File: src/rtl/radio_seq_pkg.sv
// Shared types and constants for the radio enable sequencer.
// Holds the FSM state encoding, default cycle counts and counter sizing.
package radio_seq_pkg;

  typedef enum logic [1:0] {
    IDLE      = 2'd0,
    WARMUP    = 2'd1,
    ACTIVE    = 2'd2,
    TURN_RAMP = 2'd3
  } seq_state_t;

  localparam int unsigned DEF_WARMUP_CYCLES   = 4;
  localparam int unsigned DEF_TURN_CYCLES     = 2;
  localparam int unsigned DEF_RAMPDOWN_CYCLES = 3;

  // Bits needed to hold the largest of the three phase lengths.
  function automatic int unsigned cnt_width(input int unsigned a,
                                            input int unsigned b,
                                            input int unsigned c);
    int unsigned m;
    m = a;
    if (b > m) m = b;
    if (c > m) m = c;
    return unsigned'($clog2(m + 1));
  endfunction

endpackage

File: src/rtl/rs_downcounter.sv
// Loadable down-counter that saturates at zero; times the sequencer phases.
module rs_downcounter #(
  parameter int unsigned CNT_W = 3
) (
  input  logic             ck,
  input  logic             arst,
  input  logic             load_i,
  input  logic [CNT_W-1:0] load_val_i,
  input  logic             dec_i,
  output logic             zero_c_o
);

  logic [CNT_W-1:0] cnt_q;

  always_ff @(posedge ck) begin
    if (arst) begin
      cnt_q <= '0;
    end else if (load_i) begin
      cnt_q <= load_val_i;
    end else if (dec_i && (cnt_q != '0)) begin
      cnt_q <= cnt_q - CNT_W'(1);
    end
  end

  assign zero_c_o = (cnt_q == '0);

endmodule

File: src/rtl/radio_en_sequencer.sv
// Second sync stage plus warm-up / active / turnaround / ramp-down sequencer
// producing registered radio front-end enables and timing-engine status.
module radio_en_sequencer
  import radio_seq_pkg::*;
#(
  parameter int unsigned WARMUP_CYCLES   = DEF_WARMUP_CYCLES,
  parameter int unsigned TURN_CYCLES     = DEF_TURN_CYCLES,
  parameter int unsigned RAMPDOWN_CYCLES = DEF_RAMPDOWN_CYCLES,
  parameter int unsigned CNT_W = cnt_width(WARMUP_CYCLES, TURN_CYCLES, RAMPDOWN_CYCLES)
) (
  input  logic       ck,
  input  logic       arst,
  input  logic       radioEnable1,
  input  logic       radioRxEn1,
  output logic       radioOn,
  output logic       rxActive,
  output logic       txActive,
  output logic       warmupDone,
  output logic [1:0] seqState
);

  localparam logic [CNT_W-1:0] WARM_LOAD = CNT_W'(WARMUP_CYCLES - 1);
  localparam logic [CNT_W-1:0] TURN_LOAD = CNT_W'(TURN_CYCLES - 1);
  localparam logic [CNT_W-1:0] RAMP_LOAD = CNT_W'(RAMPDOWN_CYCLES - 1);

  seq_state_t       state_q, state_d;
  logic             ramp_q, ramp_d;
  logic             mode_q, mode_d;
  logic             en2_q, rx2_q;
  logic             on_q, on_d;
  logic             rx_q, rx_d;
  logic             tx_q, tx_d;
  logic             done_q, done_d;
  logic             cnt_load, cnt_dec, cnt_zero;
  logic [CNT_W-1:0] cnt_val;

  rs_downcounter #(.CNT_W(CNT_W)) u_cnt (
    .ck         (ck),
    .arst       (arst),
    .load_i     (cnt_load),
    .load_val_i (cnt_val),
    .dec_i      (cnt_dec),
    .zero_c_o   (cnt_zero)
  );

  // Second synchroniser stage and FSM/output registers.
  always_ff @(posedge ck) begin
    if (arst) begin
      en2_q   <= 1'b0;
      rx2_q   <= 1'b0;
      state_q <= IDLE;
      ramp_q  <= 1'b0;
      mode_q  <= 1'b0;
      on_q    <= 1'b0;
      rx_q    <= 1'b0;
      tx_q    <= 1'b0;
      done_q  <= 1'b0;
    end else begin
      en2_q   <= radioEnable1;
      rx2_q   <= radioRxEn1;
      state_q <= state_d;
      ramp_q  <= ramp_d;
      mode_q  <= mode_d;
      on_q    <= on_d;
      rx_q    <= rx_d;
      tx_q    <= tx_d;
      done_q  <= done_d;
    end
  end

  // Next-state logic; outputs are decoded from the next state.
  always_comb begin
    state_d  = state_q;
    ramp_d   = ramp_q;
    mode_d   = mode_q;
    cnt_load = 1'b0;
    cnt_val  = '0;
    cnt_dec  = 1'b0;
    done_d   = 1'b0;

    unique case (state_q)
      IDLE: begin
        if (en2_q) begin
          state_d  = WARMUP;
          cnt_load = 1'b1;
          cnt_val  = WARM_LOAD;
          mode_d   = rx2_q;
        end
      end
      WARMUP: begin
        if (!en2_q) begin
          state_d  = TURN_RAMP;
          ramp_d   = 1'b1;
          cnt_load = 1'b1;
          cnt_val  = RAMP_LOAD;
        end else if (!cnt_zero) begin
          cnt_dec = 1'b1;
          mode_d  = rx2_q;
        end else begin
          state_d = ACTIVE;
          mode_d  = rx2_q;
          done_d  = 1'b1;
        end
      end
      ACTIVE: begin
        if (!en2_q) begin
          state_d  = TURN_RAMP;
          ramp_d   = 1'b1;
          cnt_load = 1'b1;
          cnt_val  = RAMP_LOAD;
        end else if (rx2_q != mode_q) begin
          state_d  = TURN_RAMP;
          ramp_d   = 1'b0;
          cnt_load = 1'b1;
          cnt_val  = TURN_LOAD;
        end
      end
      TURN_RAMP: begin
        if (ramp_q) begin
          // Ramp-down always runs to completion; enable is ignored here.
          if (cnt_zero) begin
            state_d = IDLE;
            ramp_d  = 1'b0;
          end else begin
            cnt_dec = 1'b1;
          end
        end else if (!en2_q) begin
          ramp_d   = 1'b1;
          cnt_load = 1'b1;
          cnt_val  = RAMP_LOAD;
        end else if (cnt_zero) begin
          state_d = ACTIVE;
          mode_d  = rx2_q;
          done_d  = 1'b1;
        end else begin
          cnt_dec = 1'b1;
        end
      end
      default: state_d = IDLE;
    endcase

    on_d = (state_d != IDLE);
    rx_d = (state_d == ACTIVE) && mode_d;
    tx_d = (state_d == ACTIVE) && !mode_d;
  end

  assign radioOn    = on_q;
  assign rxActive   = rx_q;
  assign txActive   = tx_q;
  assign warmupDone = done_q;
  assign seqState   = state_q;

  a_enables_exclusive: assert property (@(posedge ck) !(rx_q && tx_q));

endmodule

File: config.mk
export PLATFORM = asap7
export DESIGN_NAME = radio_en_sequencer
export DESIGN_NICKNAME = d
export VERILOG_FILES = /design/src/rtl/radio_seq_pkg.sv /design/src/rtl/rs_downcounter.sv /design/src/rtl/radio_en_sequencer.sv
export SDC_FILE = /design/constraint.sdc
export NUM_CORES = 1
export LEC_CHECK = 0
export BUFFER_PORTS_ARGS = -buffer_cell BUFx2_ASAP7_75t_R
export CAP_MARGIN = 15
export CORE_UTILIZATION = 32
export CORNER = TC
export CTS_BUF_LIST = BUFx4_ASAP7_75t_R BUFx8_ASAP7_75t_R
export CTS_CLUSTER_DIAMETER = 40
export DETAILED_ROUTE_END_ITERATION = 16
export SYNTH_ARGS = -nofsm -noshare
export SYNTH_HDL_FRONTEND = slang
export SYNTH_SLANG_ARGS = --single-unit
export TNS_END_PERCENT = 30
File: constraint.sdc
# times in ps, capacitances in fF
create_clock -name ck -period 570 [get_ports ck]
set_clock_uncertainty 10 [all_clocks]
set_input_delay 114 -clock ck [delete_from_list [all_inputs] [get_ports ck]]
set_output_delay 114 -clock ck [all_outputs]
set_load 10 [all_outputs]
Yosys cells after proc, flatten, opt, wreduce, memory -nomap -nowiden --
Index checks and enable logic that the tools add are counted.
Storage, ports and cells: word-level logic and storage cells 71, ROM bits 0, bits in writable memories 0, latch bits 0, memories kept 0, register bits after elaboration 13
Operators by class: mux-type cells 41, multipliers 0, shifts and indexed selects 0, $lt $le $gt $ge 0, add/sub/neg operators 1, reduce and logical (&&, ||, !) cells 12, equality and inequality tests 7, divide/modulo/power cells 0, bitwise gates (word level) 0
Operators with widths (count):
- 2-bit 2-to-1 mux | 12
- 1-bit 2-to-1 mux | 20
- 3-bit one-hot mux with 4 select lines | 1
- 2-bit one-hot mux with 4 select lines | 1
- 2-bit equality test, second input constant | 3
- 3-bit 2-to-1 mux | 2
- 1-bit one-hot mux with 2 select lines | 3
- 3-bit nonzero test | 2
- 1-bit one-hot mux with 4 select lines | 1
- 2-bit nonzero test | 2
- 1-bit logical AND | 3
- 3-bit logical NOT | 1
- 3-bit != test, second input constant | 1
- 1-bit one-hot mux with 3 select lines | 1
- 3-bit AND reduction | 1
- 3-bit by 1-bit subtractor with 3-bit output, second input constant | 1
- 2-bit by 1-bit equality test with 1-bit output, second input constant | 1
- 2-bit logical NOT | 1
- 2-bit != test, second input constant | 1
- 2-bit OR reduction | 1
- 1-bit logical NOT | 1
- 1-bit != test | 1

Longest topological paths before layout --
Gate-level depths: netlist (run 1).
word-level depth 8, mapped depth 6, depth with buffers taken out 5

By module --
Synthesis (run 1) repeated with hierarchy kept, for this count alone.
Second synthesis, totals: cell total of the unflattened synthesis 89, area total of the unflattened synthesis 11.139 um^2
Modules (own cells, without submodules):
- radio_en_sequencer | instances 1, sequential area each 2.916 um^2, cells an instance 70, area each 8.835 um^2
- rs_downcounter | instances 1, sequential area each 0.875 um^2, cells an instance 19, area each 2.304 um^2

Least setup slack after synthesis (run 1) --
Ideal clock, no wire load.
path kind reg-to-reg, from register state_q[1] (netlist: seqState[1]), to register rx_q (netlist: rxActive), data required time 539.5 ps, slack 318.4 ps, arrival 221.2 ps, cell stages (with the launch flop) 5, cell sequence DFFHQNx1 INVx1 AND4x1 OR4x1 AND4x2
On the way: word-level cells in the longest chain between the ends 6
RTL lines:
- start: declaration | RTL line radio_en_sequencer.sv:26 | seq_state_t state_q, state_d;
- start signal: assignment | RTL line radio_en_sequencer.sv:61 | state_q <= state_d;
- 2-bit 2-to-1 mux | RTL line radio_en_sequencer.sv:96, radio_en_sequencer.sv:131
- 2-bit 2-to-1 mux | RTL line radio_en_sequencer.sv:127 | end else if (!en2_q) begin
- 2-bit 2-to-1 mux | RTL line radio_en_sequencer.sv:119 | if (ramp_q) begin
- 2-bit one-hot mux with 4 select lines | RTL line radio_en_sequencer.sv:81 | unique case (state_q)
- 2-bit equality test | RTL line radio_en_sequencer.sv:143 | rx_d = (state_d == ACTIVE) && mode_d;
- 1-bit logical AND * | RTL line radio_en_sequencer.sv:143
- end signal: assignment | RTL line radio_en_sequencer.sv:65 | rx_q <= rx_d;
- end: declaration | RTL line radio_en_sequencer.sv:31 | logic rx_q, rx_d;
Mark *: on every way between the ends. The rest lies on a longest branch, timed or not. A chain may end at the register's enable or synchronous reset.

Worst setup path after layout (run 1) --
from register state_q[1] (netlist: seqState[1]), to output seqState[1]
RTL lines:
- end: declaration | RTL line radio_en_sequencer.sv:19 | output logic [1:0] seqState
No word-level cell between the ends.

==> results.ini, run 1 <==
[floorplan]
die_y_um = 7.62
die_area_um2 = 58.0
ioPinCount = 10
dieWidth_um = 7.62
rows = 20
core_um2 = 30.0
start_util_pct = 33.6

[synth]
ys_types = 32
synth_seq_area_share_pct = 37.5
async_flop_share_pct = 0
synthFlopType = DFFHQNx1
ys.warnings.count = 1
synth_fa_ha_area_share_pct = 0
syn_area_um2 = 10.1
netlist_instances = 76
synth-xor-area-share_pct = 3.17
syn-num-nets = 80
synth_compound_area_share_pct = 18.3
synth_comb_area_leader = simple AND/OR/NAND/NOR gates
synth_seq_cells = 13
synth.avg_cell_area_um2 = 0.133
synthSimpleGateAreaFrac_pct = 31.6

[setup_path]
critPathKind = register to output port
start_kind = register
crit_required_ps = 446
end_kind = output port
crit_arrival_ps = 210
cp_max_fo = 12

[grt]
first_global_vias = 653
grt_usage_pct = 3.71
grt_max_degree = 13
grt_first_pass_wirelength_um = 276
overflow = 0

[hold_path]
min_path_type = register to register

[timing]
maxSlewHeadroom_pct = 69.2
setup_viol = 0
hold_violations = 0
tightest_slew_ps = 98.5
rsz0062_at_grt = false
period_needed_ps = 334
tns_ps = 0
slew_violations = 0
fin_crit_sh_pct = 58.5
max_freq_mhz = 3000

[clocking]
numCtsBuffers = 3
htree_levels = 1
cts_hold_buf = 0
clk_pin_slew_worst_paths_ps = 18
postCtsSetupBuffers = 0
clk_latency_ps = 49
postCtsResizedCells = 0
ctsLongestPathBuffers = 2
cts_tree = done
cts.sinks = 13
root_buffer = BUFx4

[final_layout]
final_layout_size_suffix_gt1_share_pct = 43.0
antenna_cells = 0
nNetsFinal = 91
area_growth_pct = 17.9
post-route-util_pct = 39.7

[placement]
globalplace.congestion = 0.460
portBuffers = 9
dpl.hpwl_um = 133

[route]
viasPerCell = 5.28
avgRoutedWirePerCell_um = 1.29
drtAntennaViolNets = 0
wl_um = 162
drc = 0
drt_iter0_markers = 44
dr.pass1.iters = 4
vias = 665

[run_status]
outcome = completed

[pwr]
p_per_area_nw_per_um2 = 7250
ir_drop_mv = 2.83
p_leak_nw = 8.99

[flow_run]
drv_cap = 0

-- per-stage QoR --
step	worst slack, ps	instance area [um2]	power, W	hold WS (ps)	instances
after floorplan	318	10.1	0.0000651	52.0	76
after global placement	293	11.5	0.0000679	55.5	122
after detailed placement	291	11.5	0.0000680	56.8	122
after CTS	235	11.9	0.0000869	56.8	126
after global routing	229	11.9	0.0000890	59.9	126
final	236	11.9	0.0000863	56.7	126
-- where the power goes --
part	internal (W)	leakage (nW)	switching, W
Clock	0.00000992	0.409	0.00000932
Sequential	0.0000322	2.92	0.00000471
Combinational	0.0000134	5.66	0.0000167
Total	0.0000556	8.99	0.0000307
-- cells in the final DEF (no fill, tap or decap), drive strengths merged, types with 2 or more instances in the layout --
cell type	netlist	final
NAND2	3	3
NOR2	4	4
DFFHQN	13	13
NOR3	2	2
OR5	2	2
OA21	3	3
BUF	3	12
OR2	3	3
AND2	6	6
OR4	2	2
AND4	3	3
OA211	2	2
INV	12	13
AO21	2	2
AO32	3	3
OR3	2	2
AND3	4	4
-- critical path, cell delays in order (launching register included) --
cell and delay [ps]:
DFFHQNx1 90, INVx1 26, BUFx2 43
-- cell usage after synthesis, types with 2 or more instances --
cell type	number	area share [%]
NAND2x1	3	2.6
INVx1	10	4.3
OR2x2	2	1.7
AND2x2	6	5.2
DFFHQNx1	13	38
AND4x2	2	2.3
OA211x2	2	2.3
OR3x1	2	1.7
AND3x1	3	2.6
AO32x1	3	3.5
BUFx6f	2	2.9
OA21x2	3	3.0
OR5x1	2	2.3
OR4x1	2	2.0
NOR2x1	4	3.5
-- cells by family after synthesis --
family / after synthesis
AOI/OAI and AO/OA: 15
xor gates and xnor gates: 2
buffers and inverters: 15
DFF: 13
and+or+nand+nor: 31
-- flip-flops by register name (all words and copies together), names as in the netlist --
name,count
en2_q,1
rx2_q,1
u_cnt.cnt_q,3
warmupDone,1
seqState,2
mode_q,1
rxActive,1
ramp_q,1
txActive,1
radioOn,1
-- metal layers --
layer  global-route usage, %  wire length (um)  part of all wire, %
M5                     0.938                 5                  3.1
M3                      7.55                80                   49
M2                      7.59                61                   38
M4                      2.05                14                  8.6
M7                         0                 0                    0
M6                         0                 0                    0
-- cell type report --
class | count | area [um2]
fillers | 158 | 18.1
multi-input cells | 48 | 5.37
flip-flops and latches | 13 | 3.79
well taps | 40 | 1.17
repair buffers | 9 | 0.656
inverters | 12 | 0.569
clock buffers | 3 | 0.306
clock inverters | 1 | 0.0583
-- final timing paths --
kind | from | to | slack [ps] | cells after the start
setup reg to reg | seqState[1] | rxActive | 298 | 5
hold reg to reg | u_cnt.cnt_q[2] | u_cnt.cnt_q[2] | 57 | 2
hold / removal | u_cnt.cnt_q[2] | u_cnt.cnt_q[2] | 57 | 2
setup / recovery | seqState[1] | seqState[1] | 236 | 2
Power figures use the tool's default switching activity.
==> run 2, diff against run 1 <==
Clock period 570 ps to 290 ps, I/O delays scaled along.
==> run 2 against run 1 <==
Against the previous run: total power grew 100%; sequential power grew 93%; die area unchanged; setup slack worse by 220 ps; non-clock buffer count grew 1; core utilization rose by 0.44 points; clock power increased by 120%; critical path type unchanged; largest cell class unchanged; highest routed layer unchanged.
==> results.ini, run 2 (synthesis gave the netlist of run 1 again) <==
[setup_path]
crit_arrival_ps = 207  ; was 210 ps
start_kind = register  ; unchanged
rr_startpoint = seqState[0]  ; was seqState[1]
cpMaxStageDelayCell = DFFHQNx1  ; unchanged
crit_required_ps = 222  ; was 446 ps
cpPeakStageDelay_ps = 81  ; was 90 ps
crit_path_end = seqState[0]  ; was seqState[1]
critPathLaunch = seqState[0]  ; was seqState[1]
r2r-end = rxActive  ; unchanged
critical_path_depth = 2  ; unchanged
cp_max_fo = 7  ; was 12
critPathBufInv = 2  ; unchanged
critPathKind = register to output port  ; unchanged
critPathTopFamily = flip-flops  ; unchanged
worstPathCellList = INVx2 > BUFx2  ; was INVx1 > BUFx2
rr_worst_depth = 5  ; unchanged
end_kind = output port  ; unchanged
r2r_slack_ps = 37  ; was 298 ps

[floorplan]
dieWidth_um = 7.62  ; unchanged
core_um2 = 30.0  ; unchanged
rows = 20  ; unchanged
die_area_um2 = 58.0  ; unchanged
die_y_um = 7.62  ; unchanged
start_util_pct = 33.6  ; unchanged
ioPinCount = 10  ; unchanged

[clocking]
numCtsBuffers = 3  ; unchanged
htree_levels = 1  ; unchanged
postCtsSetupBuffers = 0  ; unchanged
cts.sinks = 13  ; unchanged
clk_latency_ps = 49  ; about the same
root_buffer = BUFx4  ; unchanged
clk_pin_slew_worst_paths_ps = 18  ; about the same
postCtsResizedCells = 0  ; unchanged
cts_hold_buf = 0  ; unchanged
cts_tree = done  ; unchanged
ctsLongestPathBuffers = 2  ; unchanged

[timing]
tightest_slew_ps = 76.6  ; was 98.5 ps
rsz0062_at_grt = false  ; unchanged
maxSlewHeadroom_pct = 76.1  ; was 69.2%
hold_violations = 0  ; unchanged
max_freq_mhz = 3640
tns_ps = 0  ; unchanged
setup_viol = 0  ; unchanged
slew_violations = 0  ; unchanged
fin_crit_sh_pct = 94.8
period_needed_ps = 275
holdWs_ps = 16.2  ; was 56.7 ps

[final_layout]
largest_reg_flops = 3  ; unchanged
regMostFlops = u_cnt.cnt_q  ; unchanged
antenna_cells = 0  ; unchanged
area_growth_pct = 19.2  ; was 17.9%
nNetsFinal = 92  ; was 91
layout.cells.non_filler = 127  ; was 126
final_layout_size_suffix_gt1_share_pct = 43.7  ; was 43.0%
final_common_cell = DFFHQNx1  ; unchanged
layout_common_cells = 13 x DFFHQNx1, 10 x INVx1, 9 x BUFx2  ; unchanged
n_fill_cell = 157  ; was 158
post-route-util_pct = 40.1  ; was 39.7%

[route]
wl_m3_um = 88  ; was 80 um
viasPerCell = 5.80  ; was 5.28
drt_iter0_markers = 18  ; was 44
vias = 737  ; was 665
drc = 0  ; unchanged
avgRoutedWirePerCell_um = 1.36  ; was 1.29 um
dr.pass1.iters = 2  ; was 4
wl_m4_um = 13  ; was 14 um
drtAntennaViolNets = 0  ; unchanged
drt-m2-wl_um = 64  ; was 61 um
wl_um = 173  ; was 162 um

[placement]
portBuffers = 9  ; unchanged
dpl.cell_count = 123  ; was 122
globalplace.congestion = 0.465  ; was 0.460
dpl.hpwl_um = 133  ; about the same

[grt]
overflow = 0  ; unchanged
grt_usage_pct = 3.90  ; was 3.71%
first_global_vias = 681  ; was 653
grt_max_degree = 12  ; was 13
grt_first_pass_wirelength_um = 286  ; was 276 um

[pwr]
ir_drop_mv = 4.33  ; was 2.83 mV
p_per_area_nw_per_um2 = 14600  ; was 7250 nW/um2
p_leak_nw = 9.20  ; was 8.99 nW

[hold_path]
min_path_type = primary input to register  ; was register to register

[flow_run]
drv_cap = 0  ; unchanged

[run_status]
outcome = completed  ; unchanged

-- run 2: cell count changes in the layout (fill, tap and decap cells not counted) --
cell   change
BUFx3      +1
INVx2      -1
BUFx4      +1
-- run 2: worst min path at each step --
stage / from / end / slack [ps] / depth (start not counted)
after floorplan: u_cnt.cnt_q[2] / u_cnt.cnt_q[2] / 52 / 2
after global placement: u_cnt.cnt_q[2] / u_cnt.cnt_q[2] / 55 / 2
after detailed placement: u_cnt.cnt_q[2] / u_cnt.cnt_q[2] / 56 / 2
after CTS: radioEnable1 / en2_q / 16 / 2
after global routing: radioEnable1 / en2_q / 16 / 2
final: radioEnable1 / en2_q / 16 / 2
-- run 2: layout make-up --
type	count	area, um2	area share [%]
well taps	40	1.17	9.69
clock buffers	4	0.408	3.39
multi-input cells	48	5.37	44.6
repair buffers	10	0.744	6.17
inverters	12	0.569	4.72
flip-flops and latches	13	3.79	31.5
-- run 2: stage by stage --
stage	worst slack [ps]	instance area [um2]	total power (W)
finish	15.1	12.0	0.000176
global route	8.42	12.0	0.000180
CTS	14.3	12.0	0.000176
detailed placement	36.8	11.6	0.000134
global placement	39.5	11.6	0.000135
floorplan	38.4	10.1	0.000128
-- run 2: worst register-to-register path: stages (launching register included) --
cell and delay [ps]:
DFFHQNx1 83, NOR3x2 39, AO21x1 33, AO21x2 32
INVx3 10, AND4x2 34
-- run 2: routing by layer --
metal	track usage [%]	vias up	share of wire [%]
M3	7.61	39	51
M6	0	0	0
M5	1.80	0	4.0
M2	7.89	403	37
M4	1.84	11	7.5
M1	-	284	-
M7	0	-	0
-- run 2: power breakdown --
| part | switching, W | internal (W) | total, W |
|---|---|---|---|
| Sequential | 0.00000780 | 0.0000633 | 0.0000711 |
| Clock | 0.0000184 | 0.0000247 | 0.0000431 |
| Combinational | 0.0000345 | 0.0000270 | 0.0000615 |
| Total | 0.0000606 | 0.000115 | 0.000176 |
